--- src/rtl/pc_fetch.sv ---
// pc_fetch: PC register and imem req/ack fetch sequencer for decode; PC_ALIGN_CHECK_EN enables niaddr word-alignment forcing
module pc_fetch #(
  parameter logic [31:0] RESET_PC = 32'h0000_3000,
  parameter int          CNT_W    = 32
) (
  input  logic             clk,
  input  logic             rst,
  input  logic [31:0]      niaddr,
  input  logic             stall,
  input  logic             instr_ready,
  output logic             imem_req,
  output logic [31:0]      imem_addr,
  input  logic             imem_ack,
  input  logic [31:0]      imem_rdata,
  output logic [31:0]      iaddr,
  output logic [31:0]      instr,
  output logic             instr_valid,
  output logic [CNT_W-1:0] retire_cnt,
  output logic             fetch_misalign
);
  typedef enum logic [1:0] {IDLE, REQ, HOLD} state_t;
  state_t state, state_nx;
  logic [31:0] pc, pc_nx;
  logic capture, accept, misalign;
  assign capture = state == REQ && imem_ack;
  assign accept = state == HOLD && instr_ready && !stall;
`ifdef PC_ALIGN_CHECK_EN
  assign pc_nx = {niaddr[31:2], 2'b00};
  assign misalign = niaddr[1:0] != 2'b00;
`else
  assign pc_nx = niaddr;
  assign misalign = 1'b0;
`endif
  assign imem_req = state == REQ;
  assign imem_addr = pc;
  assign iaddr = pc;
  always_comb begin
    state_nx = state;
    state_nx = state == IDLE ? REQ : capture ? HOLD : accept ? REQ : state;
  end
  always_ff @(posedge clk) begin
    if (rst) state <= IDLE;
    else state <= state_nx;
  end
  always_ff @(posedge clk) begin
    if (rst) begin
      pc <= RESET_PC;
      instr <= 32'h0;
      instr_valid <= 1'b0;
      retire_cnt <= '0;
      fetch_misalign <= 1'b0;
    end else if (capture) begin
      instr <= imem_rdata;
      instr_valid <= 1'b1;
    end else if (accept) begin
      pc <= pc_nx;
      instr_valid <= 1'b0;
      retire_cnt <= retire_cnt + CNT_W'(1);
      fetch_misalign <= fetch_misalign | misalign;
    end
  end
endmodule

--- config.mk ---
export PLATFORM = ihp-sg13g2
export DESIGN_NAME = pc_fetch
export DESIGN_NICKNAME = d
export VERILOG_FILES = /design/src/rtl/pc_fetch.sv
export SDC_FILE = /design/constraint.sdc
export NUM_CORES = 1
export LEC_CHECK = 0
export ABC_CLOCK_PERIOD_IN_PS = 1530
export BUFFER_PORTS_ARGS = -buffer_cell sg13g2_buf_2
export CAP_MARGIN = 20
export CELL_PAD_IN_SITES_DETAIL_PLACEMENT = 0
export CELL_PAD_IN_SITES_GLOBAL_PLACEMENT = 1
export CORE_ASPECT_RATIO = 1.25
export CORE_MARGIN = 20
export CORE_UTILIZATION = 38
export DETAILED_ROUTE_END_ITERATION = 10
export PLACE_DENSITY_LB_ADDON = 0.15
export SYNTH_ARGS = -nofsm -noshare
export SYNTH_HDL_FRONTEND = slang
export SYNTH_SLANG_ARGS = --single-unit
--- constraint.sdc ---
create_clock -name clk -period 1.53 [get_ports clk]
set_input_delay 0.2295 -clock clk [delete_from_list [all_inputs] [get_ports clk]]
set_output_delay 0.2295 -clock clk [all_outputs]
set_load 0.01 [all_outputs]
==> impl_metrics.yaml, run 1 <==
logic_synthesis:
  yosysUniqueCellTypes: 30
  ys_ff_latch: 99
  synth-simple-area-share_pct: 22.2
  yosys_warnings: 1
  synthesis.area_um2: 8310
  synth_compound_area_share_pct: 9.12
  synthTopCellsByArea: "dfrbpq_1 (58%), nand2_1 (12%), a21oi_1 (8.0%)"
  muxShareOfSynthArea_pct: 0.655
  syn_inst: 499
  synth.avg_cell_area_um2: 16.7
  yosysTopAreaCell: "dfrbpq_1"
  synth_comb_area_leader: "simple AND/OR/NAND/NOR gates"
  ys_seq_area_share_pct: 58.3
  synth_top_area_share_pct: 58.3
  synth_xor_area_share_pct: 3.84
power:
  p_leak_nw: 669
  p_sw_w: 0.000979
  power_frac_clock_pct: 38.1
  p_int_w: 0.00528
  p_seq_share_pct: 57.3
  powerDensity_nw_per_um2: 539
  swShare_pct: 15.6
  finalPower_w: 0.00626
  irDropWorstVdd_uv: 18800
  comb_power_share_pct: 4.5
clock_tree:
  cts.path.max_buffers: 2
  clockRootBuffer: "buf_8"
  cts_resized: 0
  ctsHoldBuffers: 0
  cts_setup_buffers: 0
  cts.clk_slew.worst_paths_ns: 0.03
  numClockSinks: 99
  cts_max_level: 4
  cts_tree: "done"
  clock_latency_ns: 0.30
  cts_made_buffers: 17
place:
  dpl.cell_count: 786
  portBuffers: 198
  gp_routability_congestion: 0.517
  dp.final_hpwl_um: 16300
sta:
  relSlewSlack_pct: 87.1
  whs_ns: 0.101
  setup_viol: 0
  finalHoldViolCount: 0
  finalClockSkew_ns: 0.00218
  setup_tns_ns: 0
  max_freq_mhz: 745
  rsz0062_at_grt: "no"
  min_period_over_period_pct: 87.7
  drv_fanout: 1
  final.min_clock_period_ns: 1.34
  tightest_slew_ns: 0.324
  final-max-slew-violation-count: 0
layout:
  drive_above_1_share_pct: 27.7
  stdcell_count: 817
  nFillCells: 1255
  diodes: 0
  syn_to_final_growth_pct: 39.7
  fin_nets: 875
worst_setup_path:
  critPathTopFamily: "simple AND/OR/NAND/NOR gates"
  crit_fanout: 8
  worst_path_max_delay_cell: "dfrbpq_1"
  path_class: "register to register"
  critPathArrivalTime_ns: 1.51
  cp-start-kind: "register"
  crit_chain: "nand3_1, nor4_2, buf_1, nand4_1, or3_1, a21oi_1"
  worst-path-buf-inv: 1
  slowest_delay_ns: 0.23
  cp-end-kind: "register"
  required_ns: 1.70
outcome:
  status: "finished with violations"
  violations: "max-fanout violations"
drt:
  vias: 4033
  post_drt_wl_per_cell_um: 24.1
  viasPerCell: 4.94
  wl_um: 19700
  drc_errors: 0
  drt_iter0_drc: 182
  ant_nets: 0
  first_pass_iters: 4
floorplanning:
  row_count: 43
  initial_core_util_pct: 38.7
  tap_cells: 0
  io_pins: 200
  coreArea_um2: 21500
  die_h_um: 205
  fp.dieArea_um2: 35400
  die_w_um: 172
job:
  cap_violations: 0
global_route:
  grt_usage_pct: 7.45
  grt_pass1_wl_um: 29300
  antenna_found_initial: 0
  grt_pass1_vias: 4250
  grt_max_degree: 17
  grt-ovfl-total: 0
worst_hold_path:
  hp-class: "input pin to register"
[layout by cell type, fill, tap and decap left out]
cell      instances
nor4_2            1
nand3_1           9
buf_4             2
dfrbpq_1         99
or2_2             1
nor2_1           28
buf_16           16
nand4_1          10
nand3b_1          2
xnor2_1          11
o21ai_1           9
nand2b_1          2
a221oi_1          1
and4_1            2
tielo             1
and2_1            2
buf_1            43
or2_1             2
mux2_1            3
or3_1             6
nor4_1            5
nand2_1         139
or4_1             1
and3_1            5
nor3_1            4
buf_8             2
or3_2             1
nor2b_1           5
buf_2           203
a21oi_1          73
xor2_1           11
tiehi            99
inv_1            19
[kinds of logic (layout without fill, tap and decap cells)]
logic type,count (synthesis),count (layout)
compound gates,83,83
xor+xnor,22,22
buf+inv,65,285
flops,99,99
mux,3,3
other cells,2,100
simple gates,225,225
[registers in the layout (all words and copies together) (netlist names)]
| name | count |
|---|---|
| iaddr | 32 |
| instr | 32 |
| retire_cnt | 32 |
| state | 2 |
| instr_valid | 1 |
[worst reg2reg max path: stages, from the launching register on]
cell and delay (ns):
dfrbpq_1 0.23, nand3_1 0.17, nor4_2 0.20, buf_1 0.21, nand4_1 0.18, or3_1 0.16, a21oi_1 0.07
[synthesized netlist by cell type]
cell,n
buf_1,58
mux2_1,3
xnor2_1,11
nor2b_1,5
and3_1,5
and4_1,2
and2_1,2
a221oi_1,1
nand3_1,9
nand2_1,139
or4_1,1
nor4_1,5
or2_1,2
tielo,1
nor4_2,1
a21oi_1,73
or3_2,1
nand4_1,10
or3_1,6
nand3b_1,2
nor2_1,28
tiehi,1
or2_2,1
xor2_1,11
buf_4,1
inv_1,6
nor3_1,4
o21ai_1,9
nand2b_1,2
dfrbpq_1,99
[metrics by stage]
step                      setup slack [ns]  util [%]  area, µm²
after detailed placement            0.0733      50.2      10800
after global routing                0.0560      54.1      11600
final                                0.188      54.1      11600
after CTS                           0.0741      54.1      11600
after global placement              0.0811      50.2      10800
after floorplan                      0.148         -       9020
[path summary, 6_finish.rpt]
kind,from,depth (start not counted),slack (ns),to
setup reg to reg,retire_cnt[11]$_SDFFE_PP0P_,6,0.19,retire_cnt[30]$_SDFFE_PP0P_
hold / removal,niaddr[5],3,0.10,iaddr[5]$_SDFFE_PP0P_
setup / recovery,retire_cnt[11]$_SDFFE_PP0P_,6,0.19,retire_cnt[30]$_SDFFE_PP0P_
hold reg to reg,instr[31]$_SDFFE_PP0P_,2,0.29,instr[31]$_SDFFE_PP0P_
[power groups by stage]
stage / Sequential [W] / Clock (W) / Combinational [W]
2_1_floorplan: 0.00363 / 0 / 0.000120
3_3_place_gp: 0.00362 / 0 / 0.000281
3_5_place_dp: 0.00362 / 0 / 0.000285
4_1_cts: 0.00359 / 0.00243 / 0.000286
5_1_grt: 0.00359 / 0.00252 / 0.000321
6_report: 0.00359 / 0.00239 / 0.000284
[cell type report]
| cell class | count | area, µm² | share of cell area, % |
|---|---|---|---|
| Sequential cell | 99 | 4850 | 41.8 |
| Tie cell | 100 | 726 | 6.25 |
| Clock buffer | 17 | 749 | 6.45 |
| Inverter | 6 | 32.7 | 0.281 |
| Clock inverter | 13 | 70.8 | 0.609 |
| Multi-Input combinational cell | 333 | 2980 | 25.7 |
| Timing Repair Buffer | 249 | 2210 | 19.0 |
[metal layers]
layer   vias up  global-route usage (%)  wire (µm)
Metal5        -                       0          6
Metal4        4                       0        274
Metal1     2217                       -          -
Metal3       41                    11.1       8380
Metal2     1771                    19.6      11000
(Power assumes the default switching activity.)
==> run 2: changes to the inputs <==
--- a/config.mk
+++ b/config.mk
@@ -12,7 +12,7 @@
 export CELL_PAD_IN_SITES_GLOBAL_PLACEMENT = 1
 export CORE_ASPECT_RATIO = 1.25
 export CORE_MARGIN = 20
-export CORE_UTILIZATION = 38
+export CORE_UTILIZATION = 30
 export DETAILED_ROUTE_END_ITERATION = 10
 export PLACE_DENSITY_LB_ADDON = 0.15
 export SYNTH_ARGS = -nofsm -noshare
==> run 2 against run 1 <==
Compared with the run above:
- the run still ends with max-fanout violations unresolved
- count of clock-buffer cells in the layout unchanged
- clock skew increased by 0.0019 ns
- die area increased by 21%
- largest cell class unchanged
- highest routed layer is now Metal4
==> impl_metrics.yaml, run 2 (synthesis results as in run 1) <==
drt:
  dr_wl_metal4_um: 133
  drt_iter0_drc: 111
  wl_metal2_um: 11600
  post_drt_wl_per_cell_um: 25.2
  first_pass_iters: 4
  wl_um: 20700
  viasPerCell: 4.95
  ant_nets: 0
  vias: 4058
  dr_wl_metal3_um: 8960
  drc_errors: 0
power:
  powerDensity_nw_per_um2: 539
  irDropWorstVdd_uv: 3870
  finalPower_w: 0.00626
  p_leak_nw: 1000
sta:
  rsz0062_at_grt: "no"
  whs_ns: 0.0939
  setup_viol: 0
  max_freq_mhz: 713
  tightest_slew_ns: 0.288
  finalClockSkew_ns: 0.00413
  finalHoldViolCount: 0
  relSlewSlack_pct: 88.5
  min_period_over_period_pct: 91.7
  setup_tns_ns: 0
  drv_fanout: 1
  final.min_clock_period_ns: 1.40
  fin_ws_ns: 0.127
  final-max-slew-violation-count: 0
clock_tree:
  cts_tree: "done"
  cts.path.max_buffers: 2
  ctsHoldBuffers: 0
  clockRootBuffer: "buf_8"
  cts.clk_slew.worst_paths_ns: 0.03
  cts_resized: 0
  clock_latency_ns: 0.30
  cts_setup_buffers: 0
  cts_made_buffers: 17
  numClockSinks: 99
  cts_max_level: 4
floorplanning:
  initial_core_util_pct: 30.9
  fp.dieArea_um2: 42700
  die_h_um: 226
  io_pins: 200
  die_w_um: 189
  coreArea_um2: 26900
  tap_cells: 0
  row_count: 48
outcome:
  violations: "max-fanout violations"
  status: "finished with violations"
place:
  portBuffers: 198
  pre_cts_slack_ns: 0.0678
  dp.final_hpwl_um: 17100
  gp_routability_congestion: 0.576
global_route:
  antenna_found_initial: 0
  grt_pass1_vias: 4249
  grt_max_degree: 17
  grt_pass1_wl_um: 30600
  grt-ovfl-total: 0
  grt_usage_pct: 6.47
worst_setup_path:
  crit_fanout: 4
  critPathArrivalTime_ns: 1.58
  cp-start-kind: "register"
  path_class: "register to register"
  required_ns: 1.71
  cp-end-kind: "register"
layout:
  layout_common_cells: "buf_2 (200), nand2_1 (139), dfrbpq_1 (99), tiehi (99), a21oi_1 (73)"
  fin_nets: 877
  nFillCells: 1726
  diodes: 0
  syn_to_final_growth_pct: 39.6
  drive_above_1_share_pct: 27.1
  final_common_cell: "buf_2"
job:
  cap_violations: 0
worst_hold_path:
  hp-class: "input pin to register"
[run 2: changes by cell type in the layout (fill, tap and decap cells not counted), sizes merged]
cell	change
buf	+2
[run 2: power breakdown]
group / total, W / internal [W] / switching [W]
sequential: 0.00359 / 0.00357 / 0.0000210
clock: 0.00239 / 0.00159 / 0.000794
combinational: 0.000281 / 0.000118 / 0.000163
total: 0.00626 / 0.00528 / 0.000978
[run 2: worst paths after layout]
path	slack, ns	from	depth (start not counted)	end
max	0.13	retire_cnt[5]$_SDFFE_PP0P_	7	retire_cnt[31]$_SDFFE_PP0P_
min	0.09	niaddr[16]	3	iaddr[16]$_SDFFE_PP0P_
min reg2reg	0.29	instr[26]$_SDFFE_PP0P_	2	instr[26]$_SDFFE_PP0P_
max reg2reg	0.13	retire_cnt[5]$_SDFFE_PP0P_	7	retire_cnt[31]$_SDFFE_PP0P_
[run 2: stage by stage]
step	instances	cell area, µm²	util [%]
floorplan	597	9020	-
global placement	786	10800	40.0
detailed placement	787	10800	40.0
CTS	817	11600	43.1
global route	819	11600	43.1
finish	819	11600	43.1
[run 2: cell type report]
class / count / area [µm²] / area share [%]
clock buffer: 17 / 749 / 6.46
clock inverter: 13 / 70.8 / 0.610
inverter: 6 / 32.7 / 0.281
multi-input combinational: 333 / 2980 / 25.7
sequential: 99 / 4850 / 41.8
tie: 100 / 726 / 6.25
timing repair buffer: 251 / 2200 / 18.9
[run 2: layer usage]
layer	up-vias	GRT usage, %	share of wire (%)
Metal1	2229	-	-
Metal5	-	0	0
Metal2	1805	16.9	56
Metal3	24	9.84	43
Metal4	0	0	0.64
[run 2: worst max-delay path, stage by stage, from the launching register on]
cell and delay (ns):
dfrbpq_1 0.22, nand4_1 0.21, nor4_2 0.18, nand4_1 0.13, buf_2 0.12, buf_1 0.08
nor4_1 0.16, mux2_1 0.19
==> run 3: changes to the inputs <==
--- a/config.mk
+++ b/config.mk
@@ -5,6 +5,7 @@
 export SDC_FILE = /design/constraint.sdc
 export NUM_CORES = 1
 export LEC_CHECK = 0
+export ABC_AREA = 1
 export ABC_CLOCK_PERIOD_IN_PS = 1530
 export BUFFER_PORTS_ARGS = -buffer_cell sg13g2_buf_2
 export CAP_MARGIN = 20
@@ -15,6 +16,8 @@
 export CORE_UTILIZATION = 30
 export DETAILED_ROUTE_END_ITERATION = 10
 export PLACE_DENSITY_LB_ADDON = 0.15
+export SKIP_LAST_GASP = 1
 export SYNTH_ARGS = -nofsm -noshare
 export SYNTH_HDL_FRONTEND = slang
 export SYNTH_SLANG_ARGS = --single-unit
+export TNS_END_PERCENT = 50
==> run 3 against run 2 <==
Compared with the run above:
- the run ends with max-fanout violations, negative setup slack unresolved
- hold slack improved by 0.0095 ns
- clock power about the same
- cell count is 4.4% higher
- first-iteration DRC count increased by 33%
- synthesized cell count increased by 1.0%
- global-route usage is 0.17 points lower
- largest cell class unchanged
==> impl_metrics.yaml, run 3 <==
sta:
  drv_fanout: 1
  setup_tns_ns: -0.420
  finalHoldViolCount: 0
  final-max-slew-violation-count: 0
  relSlewSlack_pct: 91.8
  rsz0062_at_grt: "yes"
  min_period_over_period_pct: 107
  fin_ws_ns: -0.106
  finalClockSkew_ns: 0.00359
  setup_viol: 7
  max_freq_mhz: 611
  final.min_clock_period_ns: 1.64
  tightest_slew_ns: 0.206
power:
  p_int_w: 0.00535
  power_frac_clock_pct: 37.5
  comb_power_share_pct: 5.5
  p_leak_nw: 940
  powerDensity_nw_per_um2: 549
  p_sw_w: 0.00103
  swShare_pct: 16.2
  irDropWorstVdd_uv: 7190
  p_seq_share_pct: 57.0
logic_synthesis:
  syn_inst: 504
  ys_ff_latch: 99
  yosys_warnings: 1
  synth_top_area_share_pct: 60.2
  synth.avg_cell_area_um2: 16.0
  synth_common_cells: "dfrbpq_1 (99), inv_1 (96), a21oi_1 (72)"
  synthesis.area_um2: 8050
  synthTopCellsByArea: "dfrbpq_1 (60%), a21oi_1 (8.1%), o21ai_1 (7.6%)"
  ys_seq_area_share_pct: 60.2
  yosysUniqueCellTypes: 22
  synthMostInstantiatedCell: "dfrbpq_1"
  ys.flop_type: "dfrbpq_1"
  yosysTopAreaCell: "dfrbpq_1"
layout:
  final-seq-area_um2: 4850
  final_common_cell: "buf_2"
  multiInputGateArea_um2: 2300
  fin_nets: 913
  drive_above_1_share_pct: 28.3
  syn_to_final_growth_pct: 44.6
  layout_common_cells: "buf_2 (205), inv_1 (106), tiehi (99)"
  diodes: 0
  nFillCells: 1676
  post-route-cell-area_um2: 11600
floorplanning:
  row_count: 47
  die_w_um: 187
  initial_core_util_pct: 31.1
  tap_cells: 0
  fp.dieArea_um2: 41600
  io_pins: 200
  coreArea_um2: 25900
  die_h_um: 223
clock_tree:
  numClockSinks: 99
  clock_latency_ns: 0.30
  cts_made_buffers: 17
  cts_max_level: 4
  cts.path.max_buffers: 2
  cts_tree: "done"
  clockRootBuffer: "buf_8"
  cts.clk_slew.worst_paths_ns: 0.03
  ctsHoldBuffers: 0
drt:
  drc_errors: 0
  vias: 4017
  first_pass_iters: 4
  ant_nets: 0
  post_drt_wl_per_cell_um: 23.3
  viasPerCell: 4.70
  drt_iter0_drc: 148
  wl_um: 19900
worst_setup_path:
  worst-path-buf-inv: 8
  slowest_delay_ns: 0.19
  critPathArrivalTime_ns: 1.80
  required_ns: 1.69
  cpMostUsedCell: "buf_1"
  reg2reg_depth: 17
  path_class: "register to register"
  cp-end-kind: "register"
  cp-start-kind: "register"
  crit_fanout: 3
  crit_chain: "inv_2, nor2_2, nand2_2, nor3_2, nand4_1, nor3_2, buf_1, buf_1, buf_1, buf_1, buf_1, buf_1, buf_1, nand2_1, nor2b_1, nor2_1, nor3_1"
  crit_path_end: "retire_cnt[15]$_SDFFE_PP0P_"
  worst_path_max_delay_cell: "dfrbpq_2"
  reg2reg_from: "state[1]$_SDFFE_PP0P_"
  r2r-end: "retire_cnt[15]$_SDFFE_PP0P_"
  critPathLaunch: "state[1]$_SDFFE_PP0P_"
  rrSetupSlack_ns: -0.11
  critPathTopFamily: "simple AND/OR/NAND/NOR gates"
  cp_num_cells: 17
outcome:
  violations: "max-fanout violations, negative setup slack"
  status: "finished with violations"
place:
  pre_cts_slack_ns: -0.284
  placed_area_um2: 10700
  dp.final_hpwl_um: 16600
  portBuffers: 198
  gp_routability_congestion: 0.513
worst_hold_path:
  hp-class: "input pin to register"
job:
  cap_violations: 0
global_route:
  grt_pass1_wl_um: 28900
  antenna_found_initial: 0
  grt_max_degree: 17
  grt_pass1_vias: 4189
  grt_usage_pct: 6.30
  grt-ovfl-total: 0
run 3: metrics by stage:
stage               hold WS (ns)  power [W]  instances  utilization (%)
floorplan                  0.289    0.00383        602                -
global placement           0.275    0.00402        815             41.2
detailed placement         0.277    0.00403        815             41.2
CTS                       0.0828    0.00645        853             44.7
global route              0.0719    0.00660        855             44.9
finish                     0.103    0.00639        855             44.9
run 3: worst reg2reg max path, stage delays in order (launching register included):
cell      delay (ns)
dfrbpq_2        0.19
inv_2           0.03
nor2_2          0.06
nand2_2         0.07
nor3_2          0.10
nand4_1         0.13
nor3_2          0.11
buf_1           0.10
buf_1           0.07
buf_1           0.07
buf_1           0.06
buf_1           0.06
buf_1           0.06
buf_1           0.09
nand2_1         0.10
nor2b_1         0.10
nor2_1          0.05
nor3_1          0.08
run 3: what timing repair did:
action                     CTS  global route
hold endpoints to repair     0             0
gates resized for setup      2            11
setup buffers                8             3
pin swaps                    1             4
setup endpoints to repair    5            25
run 3: logic make-up after synthesis:
logic type | count (synthesis) | synth area share, %
DFF | 99 | 60.2
and+or+nand+nor | 110 | 12.1
buffers and inverters | 153 | 11.6
other | 2 | 0.180
AOI/OAI and AO/OA | 140 | 15.8
run 3: power groups by stage:
| stage | Combinational, W | Sequential (W) | Clock, W |
|---|---|---|---|
| after detailed placement | 0.000355 | 0.00367 | 0 |
| after floorplan | 0.000147 | 0.00368 | 0 |
| after global routing | 0.000400 | 0.00365 | 0.00255 |
| final | 0.000354 | 0.00364 | 0.00239 |
| after global placement | 0.000354 | 0.00367 | 0 |
| after CTS | 0.000357 | 0.00364 | 0.00246 |
run 3: layer usage:
metal | up-vias | wire length, µm | track usage, % | share of wire, %
Metal5 | - | 0 | 0 | 0
Metal4 | 0 | 129 | 0 | 0.65
Metal3 | 30 | 8890 | 10.1 | 45
Metal2 | 1722 | 10900 | 15.7 | 55
Metal1 | 2265 | - | - | -
run 3: final cells by class:
class                           count  area share, %
Timing Repair Buffer              280           20.7
Multi-Input combinational cell    250           19.7
Clock buffer                       17           6.44
Sequential cell                    99           41.7
Tie cell                          100           6.24
Clock inverter                     13          0.608
Inverter                           96           4.63
run 3: how the worst min path moves through the flow:
stage | startpoint | endpoint | slack [ns] | depth (start not counted)
3_3_place_gp | instr[9]$_SDFFE_PP0P_ | instr[9]$_SDFFE_PP0P_ | 0.27 | 2
5_1_grt | niaddr[13] | iaddr[13]$_SDFFE_PP1P_ | 0.07 | 3
3_5_place_dp | instr[1]$_SDFFE_PP0P_ | instr[1]$_SDFFE_PP0P_ | 0.28 | 2
2_1_floorplan | state[1]$_SDFFE_PP0P_ | state[1]$_SDFFE_PP0P_ | 0.29 | 2
6_report | niaddr[13] | iaddr[13]$_SDFFE_PP1P_ | 0.10 | 3
4_1_cts | niaddr[13] | iaddr[13]$_SDFFE_PP1P_ | 0.08 | 3
